This run uses the IHP SG13G2 PDK with a modified .lib file. The gates' delay, capacitance and power values were changed, so the results differ from those of the original IHP SG13G2. The other PDK files (.lef, .gds, wire RC) are unchanged.

### src/rtl/aps_adder_pkg.sv
// Shared types and sizing helpers for the chunked adder/subtractor.
package aps_adder_pkg;

    typedef enum logic [1:0] {
        IDLE = 2'd0,
        CALC = 2'd1,
        DONE = 2'd2
    } state_t;

    localparam int DEF_WIDTH = 32;
    localparam int DEF_CHUNK = 8;

    // Number of slices needed to cover the full operand.
    function automatic int nchunk(input int width, input int chunk);
        return width / chunk;
    endfunction

    localparam int NCHUNK = nchunk(DEF_WIDTH, DEF_CHUNK);

    // Slice index width; a single-slice configuration still gets a 1-bit index.
    function automatic int idx_width(input int n);
        return (n <= 1) ? 1 : $clog2(n);
    endfunction

endpackage

### src/rtl/adder_slice.sv
// Narrow combinational adder slice reused for every chunk of the operands.
module adder_slice #(
    parameter int CHUNK = 8
) (
    input  logic [CHUNK-1:0] a,
    input  logic [CHUNK-1:0] b,
    input  logic             cin,
    output logic [CHUNK-1:0] s,
    output logic             cout
);

    // Plain ripple sum with the carry appended as the top bit.
    assign {cout, s} = {1'b0, a} + {1'b0, b} + {{CHUNK{1'b0}}, cin};

endmodule

### src/rtl/chunked_adder32.sv
// Multi-cycle adder/subtractor: one CHUNK-wide slice per clock, valid/ready on both sides.
module chunked_adder32
    import aps_adder_pkg::*;
#(
    parameter int WIDTH = DEF_WIDTH,
    parameter int CHUNK = DEF_CHUNK
) (
    input  logic             clk,
    input  logic             rst,
    input  logic             valid_in,
    output logic             ready_out,
    input  logic [WIDTH-1:0] A,
    input  logic [WIDTH-1:0] B,
    input  logic             Pin,
    input  logic             SUB,
    output logic             valid_out,
    input  logic             ready_in,
    output logic [WIDTH-1:0] S,
    output logic             Pout,
    output logic             OVF
);

    localparam int NCH   = nchunk(WIDTH, CHUNK);
    localparam int IDX_W = idx_width(NCH);
    localparam logic [IDX_W-1:0] LAST_IDX = IDX_W'(NCH - 1);

    generate
        if (WIDTH % CHUNK != 0) begin : g_bad_chunk
            $error("chunked_adder32: WIDTH must be a multiple of CHUNK");
        end
    endgenerate

    state_t             state_q, state_d;
    logic [IDX_W-1:0]   idx_q, idx_d;
    logic [WIDTH-1:0]   a_q, a_d;
    logic [WIDTH-1:0]   bx_q, bx_d;
    logic [WIDTH-1:0]   s_q, s_d;
    logic               carry_q, carry_d;
    logic               sub_q, sub_d;
    logic               pout_q, pout_d;
    logic               ovf_q, ovf_d;

    logic [CHUNK-1:0]   sl_a, sl_b, sl_s;
    logic               sl_c;

    // The slice always looks at the chunk selected by the running index.
    assign sl_a = a_q[int'(idx_q) * CHUNK +: CHUNK];
    assign sl_b = bx_q[int'(idx_q) * CHUNK +: CHUNK];

    adder_slice #(.CHUNK(CHUNK)) u_slice (
        .a    (sl_a),
        .b    (sl_b),
        .cin  (carry_q),
        .s    (sl_s),
        .cout (sl_c)
    );

    // Next-state, operand capture, per-chunk accumulation and flag generation.
    always_comb begin
        state_d = state_q;
        idx_d   = idx_q;
        a_d     = a_q;
        bx_d    = bx_q;
        s_d     = s_q;
        carry_d = carry_q;
        sub_d   = sub_q;
        pout_d  = pout_q;
        ovf_d   = ovf_q;
        case (state_q)
            IDLE: begin
                if (valid_in) begin
                    // Subtraction is A + ~B + ~borrow, so invert B and the carry-in here once.
                    a_d     = A;
                    bx_d    = B ^ {WIDTH{SUB}};
                    carry_d = Pin ^ SUB;
                    sub_d   = SUB;
                    idx_d   = '0;
                    state_d = CALC;
                end
            end
            CALC: begin
                s_d[int'(idx_q) * CHUNK +: CHUNK] = sl_s;
                carry_d = sl_c;
                if (idx_q == LAST_IDX) begin
                    idx_d   = '0;
                    state_d = DONE;
                    // Carry-out is inverted back into a borrow for subtraction.
                    pout_d  = sl_c ^ sub_q;
                    ovf_d   = (a_q[WIDTH-1] == bx_q[WIDTH-1]) && (sl_s[CHUNK-1] != a_q[WIDTH-1]);
                end else begin
                    idx_d = idx_q + 1'b1;
                end
            end
            DONE: begin
                if (ready_in) begin
                    state_d = IDLE;
                end
            end
            default: begin
                state_d = IDLE;
            end
        endcase
    end

    // State and datapath registers; reset aborts any operation in flight.
    always_ff @(posedge clk or posedge rst) begin
        if (rst) begin
            state_q <= IDLE;
            idx_q   <= '0;
            a_q     <= '0;
            bx_q    <= '0;
            s_q     <= '0;
            carry_q <= 1'b0;
            sub_q   <= 1'b0;
            pout_q  <= 1'b0;
            ovf_q   <= 1'b0;
        end else begin
            state_q <= state_d;
            idx_q   <= idx_d;
            a_q     <= a_d;
            bx_q    <= bx_d;
            s_q     <= s_d;
            carry_q <= carry_d;
            sub_q   <= sub_d;
            pout_q  <= pout_d;
            ovf_q   <= ovf_d;
        end
    end

    assign ready_out = (state_q == IDLE);
    assign valid_out = (state_q == DONE);
    assign S         = s_q;
    assign Pout      = pout_q;
    assign OVF       = ovf_q;

endmodule

### config.mk
export PLATFORM = ihp-sg13g2
export DESIGN_NAME = chunked_adder32
export DESIGN_NICKNAME = d
export VERILOG_FILES = /design/src/rtl/aps_adder_pkg.sv /design/src/rtl/adder_slice.sv /design/src/rtl/chunked_adder32.sv
export SDC_FILE = /design/constraint.sdc
export NUM_CORES = 1
export LEC_CHECK = 0
export BUFFER_PORTS_ARGS = -buffer_cell sg13g2_buf_4
export CORE_MARGIN = 20
export CORE_UTILIZATION = 30
export DETAILED_ROUTE_END_ITERATION = 16
export LIB_FILES = /design/modified/sg13g2_stdcell_typ_1p20V_25C.lib
export PLACE_DENSITY = 0.6
export SYNTH_ARGS = -nofsm -noshare
export SYNTH_HDL_FRONTEND = slang
export SYNTH_HIERARCHICAL = 1
export SYNTH_SLANG_ARGS = --single-unit
### constraint.sdc
create_clock -name clk -period 1.77 [get_ports clk]
set_input_delay 0 -clock clk [delete_from_list [all_inputs] [get_ports clk]]
set_output_delay 0 -clock clk [all_outputs]
set_load 0.03 [all_outputs]
### ihp-sg13g2_excerpts/config.mk
# Some lines of ihp-sg13g2/config.mk
# The design's config.mk overrides what is set with ?=.
export DONT_USE_CELLS += \
sg13g2_lgcp_1 \
sg13g2_sighold \
sg13g2_slgcp_1 \
sg13g2_dfrbp_2
export IO_PLACER_V ?= Metal2
export IO_PLACER_H ?= Metal3
export CORE_MARGIN ?= 17.5
export PLACE_DENSITY ?= 0.65
export MIN_ROUTING_LAYER    ?= Metal2
export MAX_ROUTING_LAYER    ?= Metal5
### ihp-sg13g2_excerpts/tech.lef
# Some lines of ihp-sg13g2/lef/sg13g2_tech.lef
LAYER Metal2
  TYPE ROUTING ;
  DIRECTION VERTICAL ;
  PITCH 0.48 ;
  WIDTH 0.20 ;
END Metal2
LAYER Metal3
  TYPE ROUTING ;
  DIRECTION HORIZONTAL ;
  PITCH 0.42 ;
  WIDTH 0.20 ;
END Metal3
LAYER Metal4
  TYPE ROUTING ;
  DIRECTION VERTICAL ;
  PITCH 0.48 ;
  WIDTH 0.20 ;
END Metal4
LAYER Metal5
  TYPE ROUTING ;
  DIRECTION HORIZONTAL ;
  PITCH 0.42 ;
  WIDTH 0.20 ;
END Metal5
# Some lines of ihp-sg13g2/lef/sg13g2_stdcell.lef
SITE CoreSite
  CLASS CORE ;
  SIZE 0.48 BY 3.78 ;
END CoreSite
### ihp-sg13g2_excerpts/setRC.tcl
# Some lines of ihp-sg13g2/setRC.tcl
# kohm/um and pF/um, for estimates until the routed wires are extracted.
set_layer_rc -layer Metal2 -resistance 2.53519E-03 -capacitance 1.69121E-04
set_layer_rc -layer Metal3 -resistance 1.54329E-03 -capacitance 1.82832E-04
set_layer_rc -layer Metal4 -resistance 6.31424E-04 -capacitance 1.66454E-04
set_layer_rc -layer Metal5 -resistance 6.84051E-04 -capacitance 8.57431E-05
set_wire_rc -signal -resistance 2.07259E-03 -capacitance 1.73072E-04
set_wire_rc -clock -resistance 2.48603E-03 -capacitance 1.44812E-04
### ihp-sg13g2_excerpts/modified/cells.lib
/* modified .lib (not the original values) */
/* An excerpt, not the whole library; the values are the modified ones that the flow read. It holds,
   for a selection of cell families, the type with the most total area after synthesis of run 1.
   Some cells of the worst setup path after layout of run 1 are included. Some of that path's arcs
   have their delay table, with only the index points near the path's slews and loads. Where several
   tables fit an arc's edges, the slowest sets its delay; tables that set no delay on this path are
   left out. Further tables are examples, with their first few index points only. Everything else is
   left out. */
/* /design/modified/sg13g2_stdcell_typ_1p20V_25C.lib (modified) */
library (sg13g2_stdcell_typ_1p20V_25C) {
  delay_model : table_lookup;
  capacitive_load_unit (1,pf);
  leakage_power_unit : "1pW";
  time_unit : "1ns";
  voltage_unit : "1V";
  nom_voltage : 1.2;
  power_lut_template (POWER_7x7ds1) {
    variable_1 : input_transition_time;
    variable_2 : total_output_net_capacitance;
  }
  lu_table_template (TIMING_DELAY_7x7ds1) {
    variable_1 : input_net_transition;
    variable_2 : total_output_net_capacitance;
  }
  power_lut_template (passive_POWER_7x1ds1) {
    variable_1 : input_transition_time;
  }
  cell (sg13g2_a21o_1) {
    area : 12.7008;
    cell_leakage_power : 85.4798;
    pin (X) {
      direction : "output";
      function : "((A1*A2)+B1)";
      timing () {
        related_pin : "A1";
        timing_sense : positive_unate;
        timing_type : combinational;
        when : "!B1";
        cell_rise (TIMING_DELAY_7x7ds1) {
          index_1 ("0.0966, 0.174");
          index_2 ("0.001, 0.0234, 0.039");
          values ( \
            "0.0886487, 0.142469, 0.175903", \
            "0.107971, 0.162645, 0.196104" \
          );
        }
      }
    }
    pin (A1) {
      direction : "input";
      capacitance : 0.00222842;
    }
    pin (A2) {
      direction : "input";
      capacitance : 0.00230202;
    }
    pin (B1) {
      direction : "input";
      capacitance : 0.00215794;
    }
  }
  cell (sg13g2_a221oi_1) {
    area : 14.5152;
    pin (Y) {
      direction : "output";
      function : "!((A1*A2)+(B1*B2)+C1)";
      timing () {
        related_pin : "C1";
        timing_sense : negative_unate;
        timing_type : combinational;
        when : "(!A1 * !A2 * B1 * !B2)";
        cell_fall (TIMING_DELAY_7x7ds1) {
          index_1 ("0.0186, 0.0966");
          index_2 ("0.001, 0.0234, 0.039");
          values ( \
            "0.0191262, 0.0582609, 0.0846078", \
            "0.0381871, 0.0936639, 0.122121" \
          );
        }
      }
    }
    pin (A1) {
      direction : "input";
      capacitance : 0.00243257;
    }
    pin (A2) {
      direction : "input";
      capacitance : 0.00246203;
    }
    pin (B1) {
      direction : "input";
      capacitance : 0.00239811;
    }
    pin (B2) {
      direction : "input";
      capacitance : 0.00247688;
    }
    pin (C1) {
      direction : "input";
      capacitance : 0.00234184;
    }
  }
  cell (sg13g2_and2_1) {
    area : 9.072;
    cell_leakage_power : 86.6943;
    pin (X) {
      direction : "output";
      function : "(A*B)";
      timing () {
        related_pin : "A";
        timing_sense : positive_unate;
        timing_type : combinational;
        cell_rise (TIMING_DELAY_7x7ds1) {
          index_1 ("0.0186, 0.0966, 0.174");
          index_2 ("0.001, 0.0234, 0.039");
          values ( \
            "0.0371266, 0.0756459, 0.10012", \
            "0.0551528, 0.0942172, 0.118648", \
            "0.0669822, 0.106509, 0.131067" \
          );
        }
      }
    }
    pin (A) {
      direction : "input";
      capacitance : 0.00200862;
    }
    pin (B) {
      direction : "input";
      capacitance : 0.00200353;
    }
  }
  cell (sg13g2_buf_2) {
    area : 9.072;
    pin (X) {
      direction : "output";
      function : "A";
      timing () {
        related_pin : "A";
        timing_sense : positive_unate;
        timing_type : combinational;
        cell_rise (TIMING_DELAY_7x7ds1) {
          index_1 ("0.174, 0.3294, 0.6408");
          index_2 ("0.0468, 0.078");
          values ( \
            "0.158056, 0.194397", \
            "0.190665, 0.226414", \
            "0.238832, 0.274205" \
          );
        }
      }
    }
    pin (A) {
      direction : "input";
      capacitance : 0.00220018;
    }
  }
  cell (sg13g2_buf_8) {
    area : 23.5872;
    cell_leakage_power : 505.664;
    pin (X) {
      direction : "output";
      function : "A";
    }
    pin (A) {
      direction : "input";
      capacitance : 0.00719526;
    }
  }
  cell (sg13g2_dfrbpq_1) {
    area : 48.9888;
    cell_leakage_power : 536.042;
    pin (Q) {
      direction : "output";
      function : "IQ";
      timing () {
        related_pin : "CLK";
        timing_sense : non_unate;
        timing_type : rising_edge;
        cell_rise (TIMING_DELAY_7x7ds1) {
          index_1 ("0.0186, 0.0966, 0.174");
          index_2 ("0.039, 0.0648");
          values ( \
            "0.267521, 0.340109", \
            "0.306165, 0.378392", \
            "0.331958, 0.404174" \
          );
        }
      }
    }
    pin (CLK) {
      direction : "input";
      capacitance : 0.00210496;
      internal_power () {
        rise_power (passive_POWER_7x1ds1) {
          index_1 ("0.0186, 0.0966");
          values ( \
            "0.0108259, 0.0104473" \
          );
        }
      }
    }
    pin (D) {
      direction : "input";
      capacitance : 0.00107891;
    }
    pin (RESET_B) {
      direction : "input";
      capacitance : 0.00386586;
    }
    ff (IQ,IQN) {
      clear : "RESET_B'";
      clocked_on : "CLK";
      next_state : "D";
    }
  }
  cell (sg13g2_inv_1) {
    area : 5.4432;
    cell_leakage_power : 44.7323;
    pin (Y) {
      direction : "output";
      function : "!(A)";
      timing () {
        related_pin : "A";
        timing_sense : negative_unate;
        timing_type : combinational;
        cell_rise (TIMING_DELAY_7x7ds1) {
          index_1 ("0.0186, 0.0966, 0.174");
          index_2 ("0.001, 0.0234");
          values ( \
            "0.0131614, 0.054334", \
            "0.0254934, 0.0815226", \
            "0.031654, 0.103059" \
          );
        }
      }
    }
    pin (A) {
      direction : "input";
      capacitance : 0.00217926;
    }
  }
  cell (sg13g2_mux2_1) {
    area : 18.144;
    cell_leakage_power : 174.901;
    pin (X) {
      direction : "output";
      function : "(!S*A0)+(S*A1)";
      timing () {
        related_pin : "A1";
        timing_sense : positive_unate;
        timing_type : combinational;
        cell_rise (TIMING_DELAY_7x7ds1) {
          index_1 ("0.0186, 0.0966");
          index_2 ("0.001, 0.0234, 0.039");
          values ( \
            "0.0392079, 0.0780065, 0.101135", \
            "0.0566464, 0.0963121, 0.119523" \
          );
        }
      }
      internal_power () {
        related_pin : "S";
        rise_power (POWER_7x7ds1) {
          index_1 ("0.0186, 0.0966, 0.174");
          index_2 ("0.001, 0.0234, 0.039");
          values ( \
            "0.00726142, 0.0075659, 0.0075879", \
            "0.00718834, 0.00747738, 0.0075241", \
            "0.00716338, 0.00739578, 0.00744506" \
          );
        }
      }
    }
    pin (A0) {
      direction : "input";
      capacitance : 0.00275274;
    }
    pin (A1) {
      direction : "input";
      capacitance : 0.00285576;
    }
    pin (S) {
      direction : "input";
      capacitance : 0.00499981;
    }
  }
  cell (sg13g2_nand2_1) {
    area : 7.2576;
    cell_leakage_power : 47.1224;
    pin (Y) {
      direction : "output";
      function : "!(A*B)";
    }
    pin (A) {
      direction : "input";
      capacitance : 0.00256848;
    }
    pin (B) {
      direction : "input";
      capacitance : 0.00265053;
    }
  }
  cell (sg13g2_nand3b_1) {
    area : 12.7008;
    pin (Y) {
      direction : "output";
      function : "!(!A_N*B*C)";
      timing () {
        related_pin : "A_N";
        timing_sense : positive_unate;
        timing_type : combinational;
        cell_fall (TIMING_DELAY_7x7ds1) {
          index_1 ("0.0966, 0.174");
          index_2 ("0.001, 0.0234");
          values ( \
            "0.0775505, 0.176859", \
            "0.091535, 0.190896" \
          );
        }
      }
    }
    pin (A_N) {
      direction : "input";
      capacitance : 0.00197808;
    }
    pin (B) {
      direction : "input";
      capacitance : 0.00264605;
    }
    pin (C) {
      direction : "input";
      capacitance : 0.00266096;
    }
  }
  cell (sg13g2_nor2_1) {
    area : 7.2576;
    cell_leakage_power : 53.071;
    pin (Y) {
      direction : "output";
      function : "!(A+B)";
      timing () {
        related_pin : "A";
        timing_sense : negative_unate;
        timing_type : combinational;
        cell_rise (TIMING_DELAY_7x7ds1) {
          index_1 ("0.0186, 0.0966, 0.174");
          index_2 ("0.001, 0.0234, 0.039");
          values ( \
            "0.0322999, 0.133146, 0.202276", \
            "0.0505202, 0.157111, 0.226473", \
            "0.0604204, 0.178021, 0.248268" \
          );
        }
      }
    }
    pin (A) {
      direction : "input";
      capacitance : 0.00231092;
    }
    pin (B) {
      direction : "input";
      capacitance : 0.00221849;
    }
  }
  cell (sg13g2_o21ai_1) {
    area : 9.072;
    cell_leakage_power : 119.042;
    pin (Y) {
      direction : "output";
      function : "!((A1+A2)*B1)";
      timing () {
        related_pin : "A2";
        timing_sense : negative_unate;
        timing_type : combinational;
        cell_rise (TIMING_DELAY_7x7ds1) {
          index_1 ("0.0186, 0.0966, 0.174");
          index_2 ("0.001, 0.0234");
          values ( \
            "0.0549748, 0.203382", \
            "0.0826236, 0.236872", \
            "0.102029, 0.269587" \
          );
        }
      }
    }
    pin (A1) {
      direction : "input";
      capacitance : 0.00316926;
    }
    pin (A2) {
      direction : "input";
      capacitance : 0.00314016;
    }
    pin (B1) {
      direction : "input";
      capacitance : 0.00301705;
    }
  }
  cell (sg13g2_or2_1) {
    area : 9.072;
    cell_leakage_power : 118.342;
    pin (X) {
      direction : "output";
      function : "(A+B)";
      timing () {
        related_pin : "A";
        timing_sense : positive_unate;
        timing_type : combinational;
        cell_rise (TIMING_DELAY_7x7ds1) {
          index_1 ("0.0186, 0.0966, 0.174");
          index_2 ("0.001, 0.0234");
          values ( \
            "0.0315654, 0.068511", \
            "0.052377, 0.0896157", \
            "0.0657983, 0.103524" \
          );
        }
      }
    }
    pin (A) {
      direction : "input";
      capacitance : 0.00219719;
    }
    pin (B) {
      direction : "input";
      capacitance : 0.00204444;
    }
  }
  cell (sg13g2_xor2_1) {
    area : 14.5152;
    cell_leakage_power : 182.969;
    pin (X) {
      direction : "output";
      function : "(A^B)";
      timing () {
        related_pin : "A";
        timing_sense : non_unate;
        timing_type : combinational;
        cell_rise (TIMING_DELAY_7x7ds1) {
          index_1 ("0.0186, 0.0966");
          index_2 ("0.001, 0.0234, 0.039");
          values ( \
            "0.0540281, 0.175414, 0.25855", \
            "0.0803524, 0.205866, 0.289273" \
          );
        }
      }
      internal_power () {
        related_pin : "B";
        rise_power (POWER_7x7ds1) {
          index_1 ("0.0186, 0.0966");
          index_2 ("0.001, 0.0234, 0.039");
          values ( \
            "0.00549195, 0.00516834, 0.00500105", \
            "0.00495336, 0.00491046, 0.00480236" \
          );
        }
      }
    }
    pin (A) {
      direction : "input";
      capacitance : 0.00488348;
    }
    pin (B) {
      direction : "input";
      capacitance : 0.00436527;
    }
  }
}
Results with the modified .lib:
The excerpt's cells in the synthesized netlist of run 1
{"cell": "dfrbpq_1", "count": 104, "total_area_um2": 5094.8}
{"cell": "mux2_1", "count": 100, "total_area_um2": 1814.4}
{"cell": "xor2_1", "count": 38, "total_area_um2": 551.6}
{"cell": "buf_8", "count": 11, "total_area_um2": 259.5}
{"cell": "o21ai_1", "count": 18, "total_area_um2": 163.3}
{"cell": "nor2_1", "count": 10, "total_area_um2": 72.6}
{"cell": "nand2_1", "count": 9, "total_area_um2": 65.3}
{"cell": "a21o_1", "count": 5, "total_area_um2": 63.5}
{"cell": "nand3b_1", "count": 4, "total_area_um2": 50.8}
{"cell": "inv_1", "count": 9, "total_area_um2": 49.0}
{"cell": "a221oi_1", "count": 3, "total_area_um2": 43.5}
{"cell": "and2_1", "count": 4, "total_area_um2": 36.3}
{"cell": "buf_2", "count": 3, "total_area_um2": 27.2}
{"cell": "or2_1", "count": 3, "total_area_um2": 27.2}
{"cell": "other types (20)", "count": 70, "total_area_um2": 1317.2}
{"cell": "all cells", "count": 391, "total_area_um2": 9636.2}

Worst setup path after layout of run 1, arc by arc
With extracted wires. A load is pins plus wire; the timer also models wire resistance, so a delay can differ from the table's value at that load.
{"block": "layout_path_start", "kind": "register -> register", "launch_clock_arrival_ns": 0.2189}
{"cell": "dfrbpq_1", "pins": "CLK to Q", "edges": "rise to rise", "input_wire_delay_ns": 0.0000, "in_slew_ns": 0.0227, "load_pF": 0.0535, "arc_delay_ns": 0.3094}
{"cell": "buf_2", "pins": "A to X", "edges": "rise to rise", "input_wire_delay_ns": 0.0004, "in_slew_ns": 0.2232, "load_pF": 0.0507, "arc_delay_ns": 0.1724}
{"cell": "mux4_1", "pins": "S0 to X", "edges": "rise to fall", "input_wire_delay_ns": 0.0008, "in_slew_ns": 0.0926, "load_pF": 0.0258, "arc_delay_ns": 0.1690}
{"cell": "o21ai_1", "pins": "A2 to Y", "edges": "fall to rise", "input_wire_delay_ns": 0.0006, "in_slew_ns": 0.0559, "load_pF": 0.0093, "arc_delay_ns": 0.1240}
{"cell": "a21o_1", "pins": "A1 to X", "edges": "rise to rise", "input_wire_delay_ns": 0.0001, "in_slew_ns": 0.1182, "load_pF": 0.0098, "arc_delay_ns": 0.1152}
{"cell": "a221oi_1", "pins": "C1 to Y", "edges": "rise to fall", "input_wire_delay_ns": 0.0000, "in_slew_ns": 0.0412, "load_pF": 0.0122, "arc_delay_ns": 0.0466}
{"cell": "o21ai_1", "pins": "A1 to Y", "edges": "fall to rise", "input_wire_delay_ns": 0.0002, "in_slew_ns": 0.0852, "load_pF": 0.0037, "arc_delay_ns": 0.1037}
{"cell": "nand3_1", "pins": "C to Y", "edges": "rise to fall", "input_wire_delay_ns": 0.0000, "in_slew_ns": 0.0724, "load_pF": 0.0220, "arc_delay_ns": 0.1478}
{"cell": "nand3b_1", "pins": "A_N to Y", "edges": "fall to fall", "input_wire_delay_ns": 0.0003, "in_slew_ns": 0.1436, "load_pF": 0.0037, "arc_delay_ns": 0.0979}
{"cell": "o21ai_1", "pins": "B1 to Y", "edges": "fall to rise", "input_wire_delay_ns": 0.0000, "in_slew_ns": 0.0465, "load_pF": 0.0045, "arc_delay_ns": 0.0450}
{"cell": "mux2_1", "pins": "A1 to X", "edges": "rise to rise", "input_wire_delay_ns": 0.0000, "in_slew_ns": 0.0776, "load_pF": 0.0035, "arc_delay_ns": 0.0568}
{"block": "layout_capture", "arrival_ns": 1.6093, "required_time_ns": 1.8755, "setup_slack_ns": 0.2662}

Results with the modified .lib:
==> results of run 1 <==
==> cells in the final DEF, fill, tap and decap left out, drive strengths merged <==
master,instances
a21o,6
a21oi,6
a221oi,3
a22oi,2
and2,4
and3,2
buf,173
dfrbpq,104
dlygate4sd3,70
inv,9
mux2,100
mux4,16
nand2,9
nand2b,5
nand3,3
nand3b,4
nand4,1
nor2,14
nor2b,3
nor3,2
nor4,3
o21ai,18
or2,3
or3,1
xnor2,10
xor2,38
==> what timing repair did <==
action,4_1_cts,5_1_grt
hold buffers,70,0
setup endpoints to repair,0,0
endpoints found under the hold margin,70,0
==> worst min-delay path, cell delays in order <==
cell    delay (ps)
buf_4           70
xor2_1          70
mux2_1          60
==> worst max-delay path by stage <==
stage | to | slack (ps) | cells after the start
after floorplan | OVF | 520 | 13
after detailed placement | OVF | 260 | 10
final | OVF | 270 | 10
after CTS | OVF | 260 | 10
after global placement | OVF | 320 | 10
after global routing | OVF | 120 | 10
==> sequential cells by signal, indices dropped and copies added, names as in the netlist <==
| signal | count |
|---|---|
| bx_q | 32 |
| OVF | 1 |
| Pout | 1 |
| sub_q | 1 |
| carry_q | 1 |
| a_q | 32 |
| idx_q | 2 |
| state_q | 2 |
| S | 32 |
==> Yosys cell counts, drive strengths merged <==
library cell	number
nand2	9
a21oi	6
mux2	100
nor3	2
or3	1
a21o	6
o21ai	18
or2	3
nor4	3
nand3	3
xor2	38
nand3b	4
and3	2
dfrbpq	104
nor2b	3
mux4	16
xnor2	10
nor2	14
nand4	1
buf	25
nand2b	5
a221oi	3
and2	4
a22oi	2
inv	9
==> through the flow <==
stage	std cells	instance area (sq um)	worst slack (ps)	hold WS [ps]	util, %
global placement	514	11000	318	135	35.3
CTS	609	12900	261	4.62	41.6
global route	609	12900	125	19.0	41.6
floorplan	391	9640	521	84.2	-
detailed placement	514	11000	260	134	35.3
finish	609	12900	266	14.2	41.6
==> area by class of cell <==
cell class                 instances  share of cell area [%]
inverter                           9                   0.378
timing repair buffer             218                    23.0
multi-input combinational        253                    30.9
clock buffer                      25                    6.35
sequential                       104                    39.3
==> metal layers <==
| layer | GRT usage [%] | vias to the layer above |
|---|---|---|
| Metal1 | - | 1918 |
| Metal2 | 13.0 | 1619 |
| Metal3 | 8.90 | 24 |
| Metal4 | 0 | 0 |
| Metal5 | 0 | - |
==> cells by family after synthesis <==
family                    after synthesis  synth area share (%)
muxes                                 116                  25.2
AOI/OAI and AO/OA                      35                  3.80
and+or+nand+nor                        54                  5.31
xor gates and xnor gates               48                  7.23
DFF                                   104                  52.9
buffers and inverters                  34                  5.63
==> impl_metrics.env, run 1 <==
export IMPL_violations="max-fanout violations"
export IMPL_ff2ff_setup_slack_ps=270
export IMPL_ios=106
export IMPL_cts_sinks=104
export IMPL_dr_max_layer_used="Metal4"
export IMPL_cp_common_cell="o21ai_1"
export IMPL_cp_cell_sequence="buf_2 -> mux4_1 -> o21ai_1 -> a21o_1 -> a221oi_1 -> o21ai_1 -> nand3_1 -> nand3b_1 -> o21ai_1 -> mux2_1"
export IMPL_tightest_slew_ps=479
export IMPL_metal4_length_um=96
export IMPL_initial_core_util_pct=31.0
export IMPL_final_period_utilization_pct=85.0
export IMPL_holdCritStartpoint="SUB"
export IMPL_vias_per_cell=5.85
export IMPL_metal2_length_mm=10.2
export IMPL_drive_gt1_share_pct=23.2
export IMPL_cts_root_buf="buf_8"
export IMPL_die_area_sq_um=48100
export IMPL_layout_area_seq_sq_um=5090
export IMPL_rsz0062_at_grt="false"
export IMPL_syn_to_final_growth_pct=34.4
export IMPL_yosysWarningCount=4
export IMPL_cp_top_family="compound AO/OA/AOI/OAI gates"
export IMPL_finClkSkew_ps=2.90
export IMPL_clockBufferDepth=2
export IMPL_grt_pass1_wl_mm=28.8
export IMPL_crit_start="idx_q[0]"
export IMPL_overflow=0
export IMPL_critPathKind="flop to flop"
export IMPL_r2r_start="idx_q[0]"
export IMPL_final_max_slew_viol_count=0
export IMPL_die_x_um=219
export IMPL_cts_resized=0
export IMPL_diodes=0
export IMPL_nWellTaps=0
export IMPL_cp_buffers_inverters=1
export IMPL_wl_per_cell_um=31.3
export IMPL_dr_wl_metal3_mm=8.73
export IMPL_grt_pass1_vias=3938
export IMPL_timing_final_hold_violations=0
export IMPL_yosysTopAreaCell="dfrbpq_1"
export IMPL_cap_violations=0
export IMPL_numCtsBuffers=17
export IMPL_hp_class="input port to flop"
export IMPL_worst_endpoint_arrival_ps=1610
export IMPL_num_nets_final=673
export IMPL_clock_fmax_mhz=665
export IMPL_firstDrtPassIters=4
export IMPL_synth_area_sq_um=9640
export IMPL_place_gp_congestion=0.539
export IMPL_cp_slowest_stage_delay_ps=310
export IMPL_relSlewSlack_pct=80.9
export IMPL_synth_cell_type_count=34
export IMPL_grt_max_degree=17
export IMPL_numPortBuffers=105
export IMPL_num_vias=3561
export IMPL_cts_clk_slew_worst_paths_ps=20
export IMPL_ys_seq_area_share_pct=52.9
export IMPL_dp_hpwl_mm=15.1
export IMPL_antenna_found_initial=0
export IMPL_cp_data_required_time_ps=1880
export IMPL_cts_tree="done"
export IMPL_crit_path_end_kind="flop"
export IMPL_synth_cells=391
export IMPL_ant_nets=0
export IMPL_grt_usage_pct=5.38
export IMPL_tns_ps=0
export IMPL_drcViolationCount=0
export IMPL_rr_worst_depth=10
export IMPL_min_to="bx_q[19]"
export IMPL_hold_depth=3
export IMPL_cts_max_level=4
export IMPL_layout_min_cycle_time_ps=1500
export IMPL_placementRows=46
export IMPL_drv_fanout=1
export IMPL_yosys_register_bits=104
export IMPL_crit_fanout=6
export IMPL_avgSynthCellArea_sq_um=24.6
export IMPL_die_h_um=219
export IMPL_synth_area_top_cells="dfrbpq_1 53%, mux2_1 19%, mux4_1 6.3%"
export IMPL_multi_input_area_sq_um=4000
export IMPL_r2r_end="OVF"
export IMPL_clk_latency_ps=220
export IMPL_wirelength_mm=19.1
export IMPL_setup_violations=0
export IMPL_post_cts_setup_buffers=0
export IMPL_syn_num_nets=461
export IMPL_start_kind="flop"
export IMPL_drtIter0Drc=145
export IMPL_yosys_area_top_type_share_pct=52.9
export IMPL_nFillCells=1793
export IMPL_crit_slowest_cell="dfrbpq_1"
export IMPL_status="complete, but fails checks"
export IMPL_coreArea_sq_um=31100
Power of run 1 is left out: the tool's default activity adds up to more than one toggle a clock period on the data nets, which glitch-free logic cannot reach.
==> run 2: changes to the inputs <==
- clock period: 1.77 -> 1.48 ns (I/O delays scaled with it)
Results with the modified .lib:
==> impl_metrics.env, run 2 (same netlist as run 1, synthesis figures left out) <==
export IMPL_hp_class="input port to async pin"
export IMPL_worst_endpoint_arrival_ps=1460
export IMPL_initial_core_util_pct=31.0
export IMPL_r2r_start="idx_q[0]"
export IMPL_overflow=0
export IMPL_relSlewSlack_pct=90.6
export IMPL_tns_ps=0
export IMPL_cp_slowest_stage_delay_ps=170
export IMPL_vias_per_cell=5.81
export IMPL_drv_fanout=1
export IMPL_ff2ff_setup_slack_ps=140
export IMPL_die_x_um=219
export IMPL_firstDrtPassIters=4
export IMPL_dp_hpwl_mm=15.0
export IMPL_diodes=0
export IMPL_numCtsBuffers=17
export IMPL_cts_tree="done"
export IMPL_antenna_found_initial=0
export IMPL_final_max_slew_viol_count=0
export IMPL_die_area_sq_um=48100
export IMPL_grt_pass1_vias=4011
export IMPL_coreArea_sq_um=31100
export IMPL_wirelength_mm=19.0
export IMPL_tightest_slew_ps=236
export IMPL_drcViolationCount=0
export IMPL_r2r_end="OVF"
export IMPL_cap_violations=0
export IMPL_die_h_um=219
export IMPL_cp_data_required_time_ps=1600
export IMPL_drtIter0Drc=108
export IMPL_setup_violations=0
export IMPL_ios=106
export IMPL_ant_nets=0
export IMPL_drive_gt1_share_pct=23.3
export IMPL_rr_worst_depth=11
export IMPL_finClkSkew_ps=15.5
export IMPL_cts_clk_slew_worst_paths_ps=20
export IMPL_dr_wl_metal3_mm=8.83
export IMPL_final_cell_mix="105 x buf_4, 104 x dfrbpq_1, 100 x mux2_1, 70 x dlygate4sd3_1, 45 x buf_1"
export IMPL_grt_pass1_wl_mm=29.0
export IMPL_clockBufferDepth=2
export IMPL_start_kind="flop"
export IMPL_grt_max_degree=17
export IMPL_timing_final_hold_violations=0
export IMPL_status="complete, but fails checks"
export IMPL_grt_usage_pct=5.37
export IMPL_cp_common_cell="mux2_1"
export IMPL_num_nets_final=681
export IMPL_dr_max_layer_used="Metal4"
export IMPL_nWellTaps=0
export IMPL_layout_min_cycle_time_ps=1340
export IMPL_cts_root_buf="buf_8"
export IMPL_layout_commonest_cell="buf_4"
export IMPL_cts_sinks=104
export IMPL_crit_slowest_cell="dfrbpq_1"
export IMPL_numPortBuffers=105
export IMPL_metal4_length_um=120
export IMPL_crit_path_end_kind="flop"
export IMPL_crit_fanout=8
export IMPL_cts_max_level=4
export IMPL_final_period_utilization_pct=90.6
export IMPL_syn_to_final_growth_pct=35.0
export IMPL_critPathKind="flop to flop"
export IMPL_clk_latency_ps=230
export IMPL_wl_per_cell_um=30.8
export IMPL_num_vias=3584
export IMPL_place_gp_congestion=0.543
export IMPL_metal2_length_mm=10.1
export IMPL_violations="max-fanout violations"
export IMPL_rsz0062_at_grt="false"
export IMPL_cp_cell_sequence="buf_2 -> buf_1 -> mux4_1 -> and2_1 -> a221oi_1 -> nor2_1 -> mux2_1 -> nand3_1 -> nand3b_1 -> o21ai_1 -> mux2_1"
export IMPL_post_cts_setup_buffers=0
export IMPL_placementRows=46
export IMPL_clock_fmax_mhz=746
==> run 2: worst max path at each step <==
stage / start / end / slack [ps] / cells past startpoint
after floorplan: idx_q[1] / OVF / 230 / 13
after global placement: idx_q[0] / OVF / 170 / 11
after detailed placement: idx_q[0] / OVF / 140 / 11
after CTS: idx_q[0] / OVF / 140 / 11
after global routing: idx_q[0] / S[29] / 50 / 9
final: idx_q[0] / OVF / 140 / 11
==> run 2: through the flow <==
step	setup slack (ps)	cell area, sq um	hold slack (ps)	std cells	util, %
global placement	169	11000	135	522	35.5
detailed placement	138	11000	134	522	35.5
floorplan	231	9640	84.2	391	-
finish	139	13000	59.8	617	41.8
CTS	139	13000	37.0	617	41.8
global route	45.4	13000	32.0	617	41.8
==> run 2: final cells by class <==
| cell class | instances | area (sq um) |
|---|---|---|
| multi-input combinational | 253 | 4000 |
| sequential | 104 | 5090 |
| inverter | 9 | 49.0 |
| timing repair buffer | 226 | 3050 |
| fill | 1775 | 18100 |
| clock buffer | 25 | 822 |
==> run 2: critical path: cells and delay by family (launching register included) <==
family	cells	cell delay, ps
muxes	3	280
AOI/OAI and AO/OA	2	190
DFF	1	170
buffers and inverters	2	320
and+or+nand+nor	4	280
==> run 2: repair_timing <==
action,CTS,global route
hold buffers,70,0
resized for setup,0,0
endpoints found under the hold margin,67,0
==> run 2: routing by layer <==
| metal | global-route usage, % | vias up |
|---|---|---|
| Metal5 | 0 | - |
| Metal3 | 9.11 | 24 |
| Metal4 | 0 | 0 |
| Metal2 | 12.7 | 1629 |
| Metal1 | - | 1931 |
Power of run 2 is left out for the same reason.
==> run 3: changes to the inputs <==
- BUFFER_PORTS_ARGS: -buffer_cell sg13g2_buf_4 -> default
- CORE_UTILIZATION: 30 -> 45
- DONT_BUFFER_PORTS: default -> 1
- PLACE_DENSITY: 0.6 -> 0.73
- RECOVER_POWER: default -> 50
Results with the modified .lib:
==> impl_metrics.env, run 3 (same netlist as run 1, synthesis figures left out) <==
export IMPL_status="complete, but fails checks"
export IMPL_violations="max-fanout violations"
export IMPL_ios=106
export IMPL_dr_wl_metal3_mm=8.08
export IMPL_dp_hpwl_mm=13.1
export IMPL_metal4_length_um=175
export IMPL_die_area_sq_um=34700
export IMPL_firstDrtPassIters=4
export IMPL_drv_fanout=1
export IMPL_dr_max_layer_used="Metal5"
export IMPL_cts_root_buf="buf_8"
export IMPL_layout_commonest_cell="dfrbpq_1"
export IMPL_clk_latency_ps=220
export IMPL_critPathKind="flop to flop"
export IMPL_cp_common_cell="mux2_1"
export IMPL_antenna_found_initial=0
export IMPL_cts_clk_slew_worst_paths_ps=20
export IMPL_cts_sinks=104
export IMPL_cts_tree="done"
export IMPL_num_vias=3288
export IMPL_cts_resized=0
export IMPL_cp_data_required_time_ps=1590
export IMPL_worst_endpoint_arrival_ps=1470
export IMPL_drtIter0Drc=107
export IMPL_drive_gt1_share_pct=7.30
export IMPL_crit_path_end_kind="flop"
export IMPL_grt_max_degree=35
export IMPL_ant_nets=0
export IMPL_drcViolationCount=0
export IMPL_final_max_slew_viol_count=0
export IMPL_metal2_length_mm=9.31
export IMPL_timing_final_hold_violations=0
export IMPL_initial_core_util_pct=46.0
export IMPL_tns_ps=0
export IMPL_cp_cell_sequence="buf_1 -> buf_2 -> mux4_1 -> or2_1 -> a221oi_1 -> nor2_1 -> mux2_1 -> nand3_1 -> nand3b_1 -> o21ai_1 -> mux2_1"
export IMPL_setup_violations=0
export IMPL_finClkSkew_ps=7.71
export IMPL_nWellTaps=0
export IMPL_cp_slowest_stage_delay_ps=180
export IMPL_grt_pass1_vias=3540
export IMPL_num_nets_final=571
export IMPL_fin_util_pct=54.5
export IMPL_layout_min_cycle_time_ps=1360
export IMPL_nFillCells=1034
export IMPL_grt_pass1_wl_mm=25.9
export IMPL_numCtsBuffers=17
export IMPL_placementRows=38
export IMPL_final_period_utilization_pct=92.1
export IMPL_tightest_slew_ps=390
export IMPL_place_gp_congestion=0.550
export IMPL_crit_start="idx_q[0]"
export IMPL_clockBufferDepth=2
export IMPL_vias_per_cell=6.49
export IMPL_overflow=0
export IMPL_wirelength_mm=17.6
export IMPL_rsz0062_at_grt="false"
export IMPL_cts_max_level=4
export IMPL_die_x_um=186
export IMPL_diodes=0
export IMPL_cap_violations=0
export IMPL_clock_fmax_mhz=734
export IMPL_final_cell_mix="104 x dfrbpq_1, 100 x mux2_1, 68 x dlygate4sd3_1, 44 x buf_1, 38 x xor2_1"
export IMPL_syn_to_final_growth_pct=18.6
export IMPL_r2r_start="idx_q[0]"
export IMPL_start_kind="flop"
export IMPL_numPortBuffers=0
export IMPL_hp_class="input port to async pin"
export IMPL_grt_usage_pct=6.75
export IMPL_relSlewSlack_pct=84.4
export IMPL_die_h_um=186
export IMPL_coreArea_sq_um=21000
export IMPL_crit_slowest_cell="dfrbpq_1"
export IMPL_wl_per_cell_um=34.6
export IMPL_crit_fanout=7
-- run 3: changes by cell type in the layout (fill, tap and decap cells not counted) --
cell           previous run  this run
buf_4                   105         0
buf_2                    14        12
dlygate4sd3_1            70        68
buf_1                    45        44
-- run 3: path summary, 6_finish.rpt --
path,endpoint,slack [ps],depth (start not counted)
max,OVF,120,11
min,bx_q[10],90,2
max reg2reg,OVF,120,11
min reg2reg,bx_q[1],260,1
max in group asynchronous,a_q[30],1000,4
min in group clk,a_q[31],170,2
-- run 3: area by class of cell --
class,count,area [sq um],area share [%]
multi-input combinational,253,4000,35.0
sequential,104,5090,44.6
clock buffer,25,822,7.19
inverter,9,49.0,0.429
timing repair buffer,116,1470,12.8
-- run 3: critical path: cells and delay by family, from the launching register on --
family	cells	cell delay (ps)
DFF	1	180
and+or+nand+nor	4	320
muxes	3	280
AOI/OAI and AO/OA	2	160
buffers and inverters	2	310
-- run 3: what timing repair did --
item	4_1_cts	5_1_grt
setup buffers	0	0
hold buffers	68	0
endpoints found under the hold margin	70	0
-- run 3: stage by stage --
| stage | setup WS (ps) | hold slack, ps | instances | area (sq um) |
|---|---|---|---|---|
| floorplan | 231 | 84.2 | 391 | 9640 |
| global placement | 159 | 84.7 | 408 | 9450 |
| detailed placement | 116 | 84.9 | 408 | 9450 |
| CTS | 105 | 107 | 501 | 11400 |
| global route | 15.4 | 93.3 | 507 | 11400 |
| finish | 117 | 93.6 | 507 | 11400 |
-- run 3: metal layers --
layer,global-route usage [%],vias to the layer above
Metal1,-,1717
Metal2,16.5,1526
Metal3,11.1,43
Metal4,0,2
Metal5,0,-
Power of run 3 is left out for the same reason.
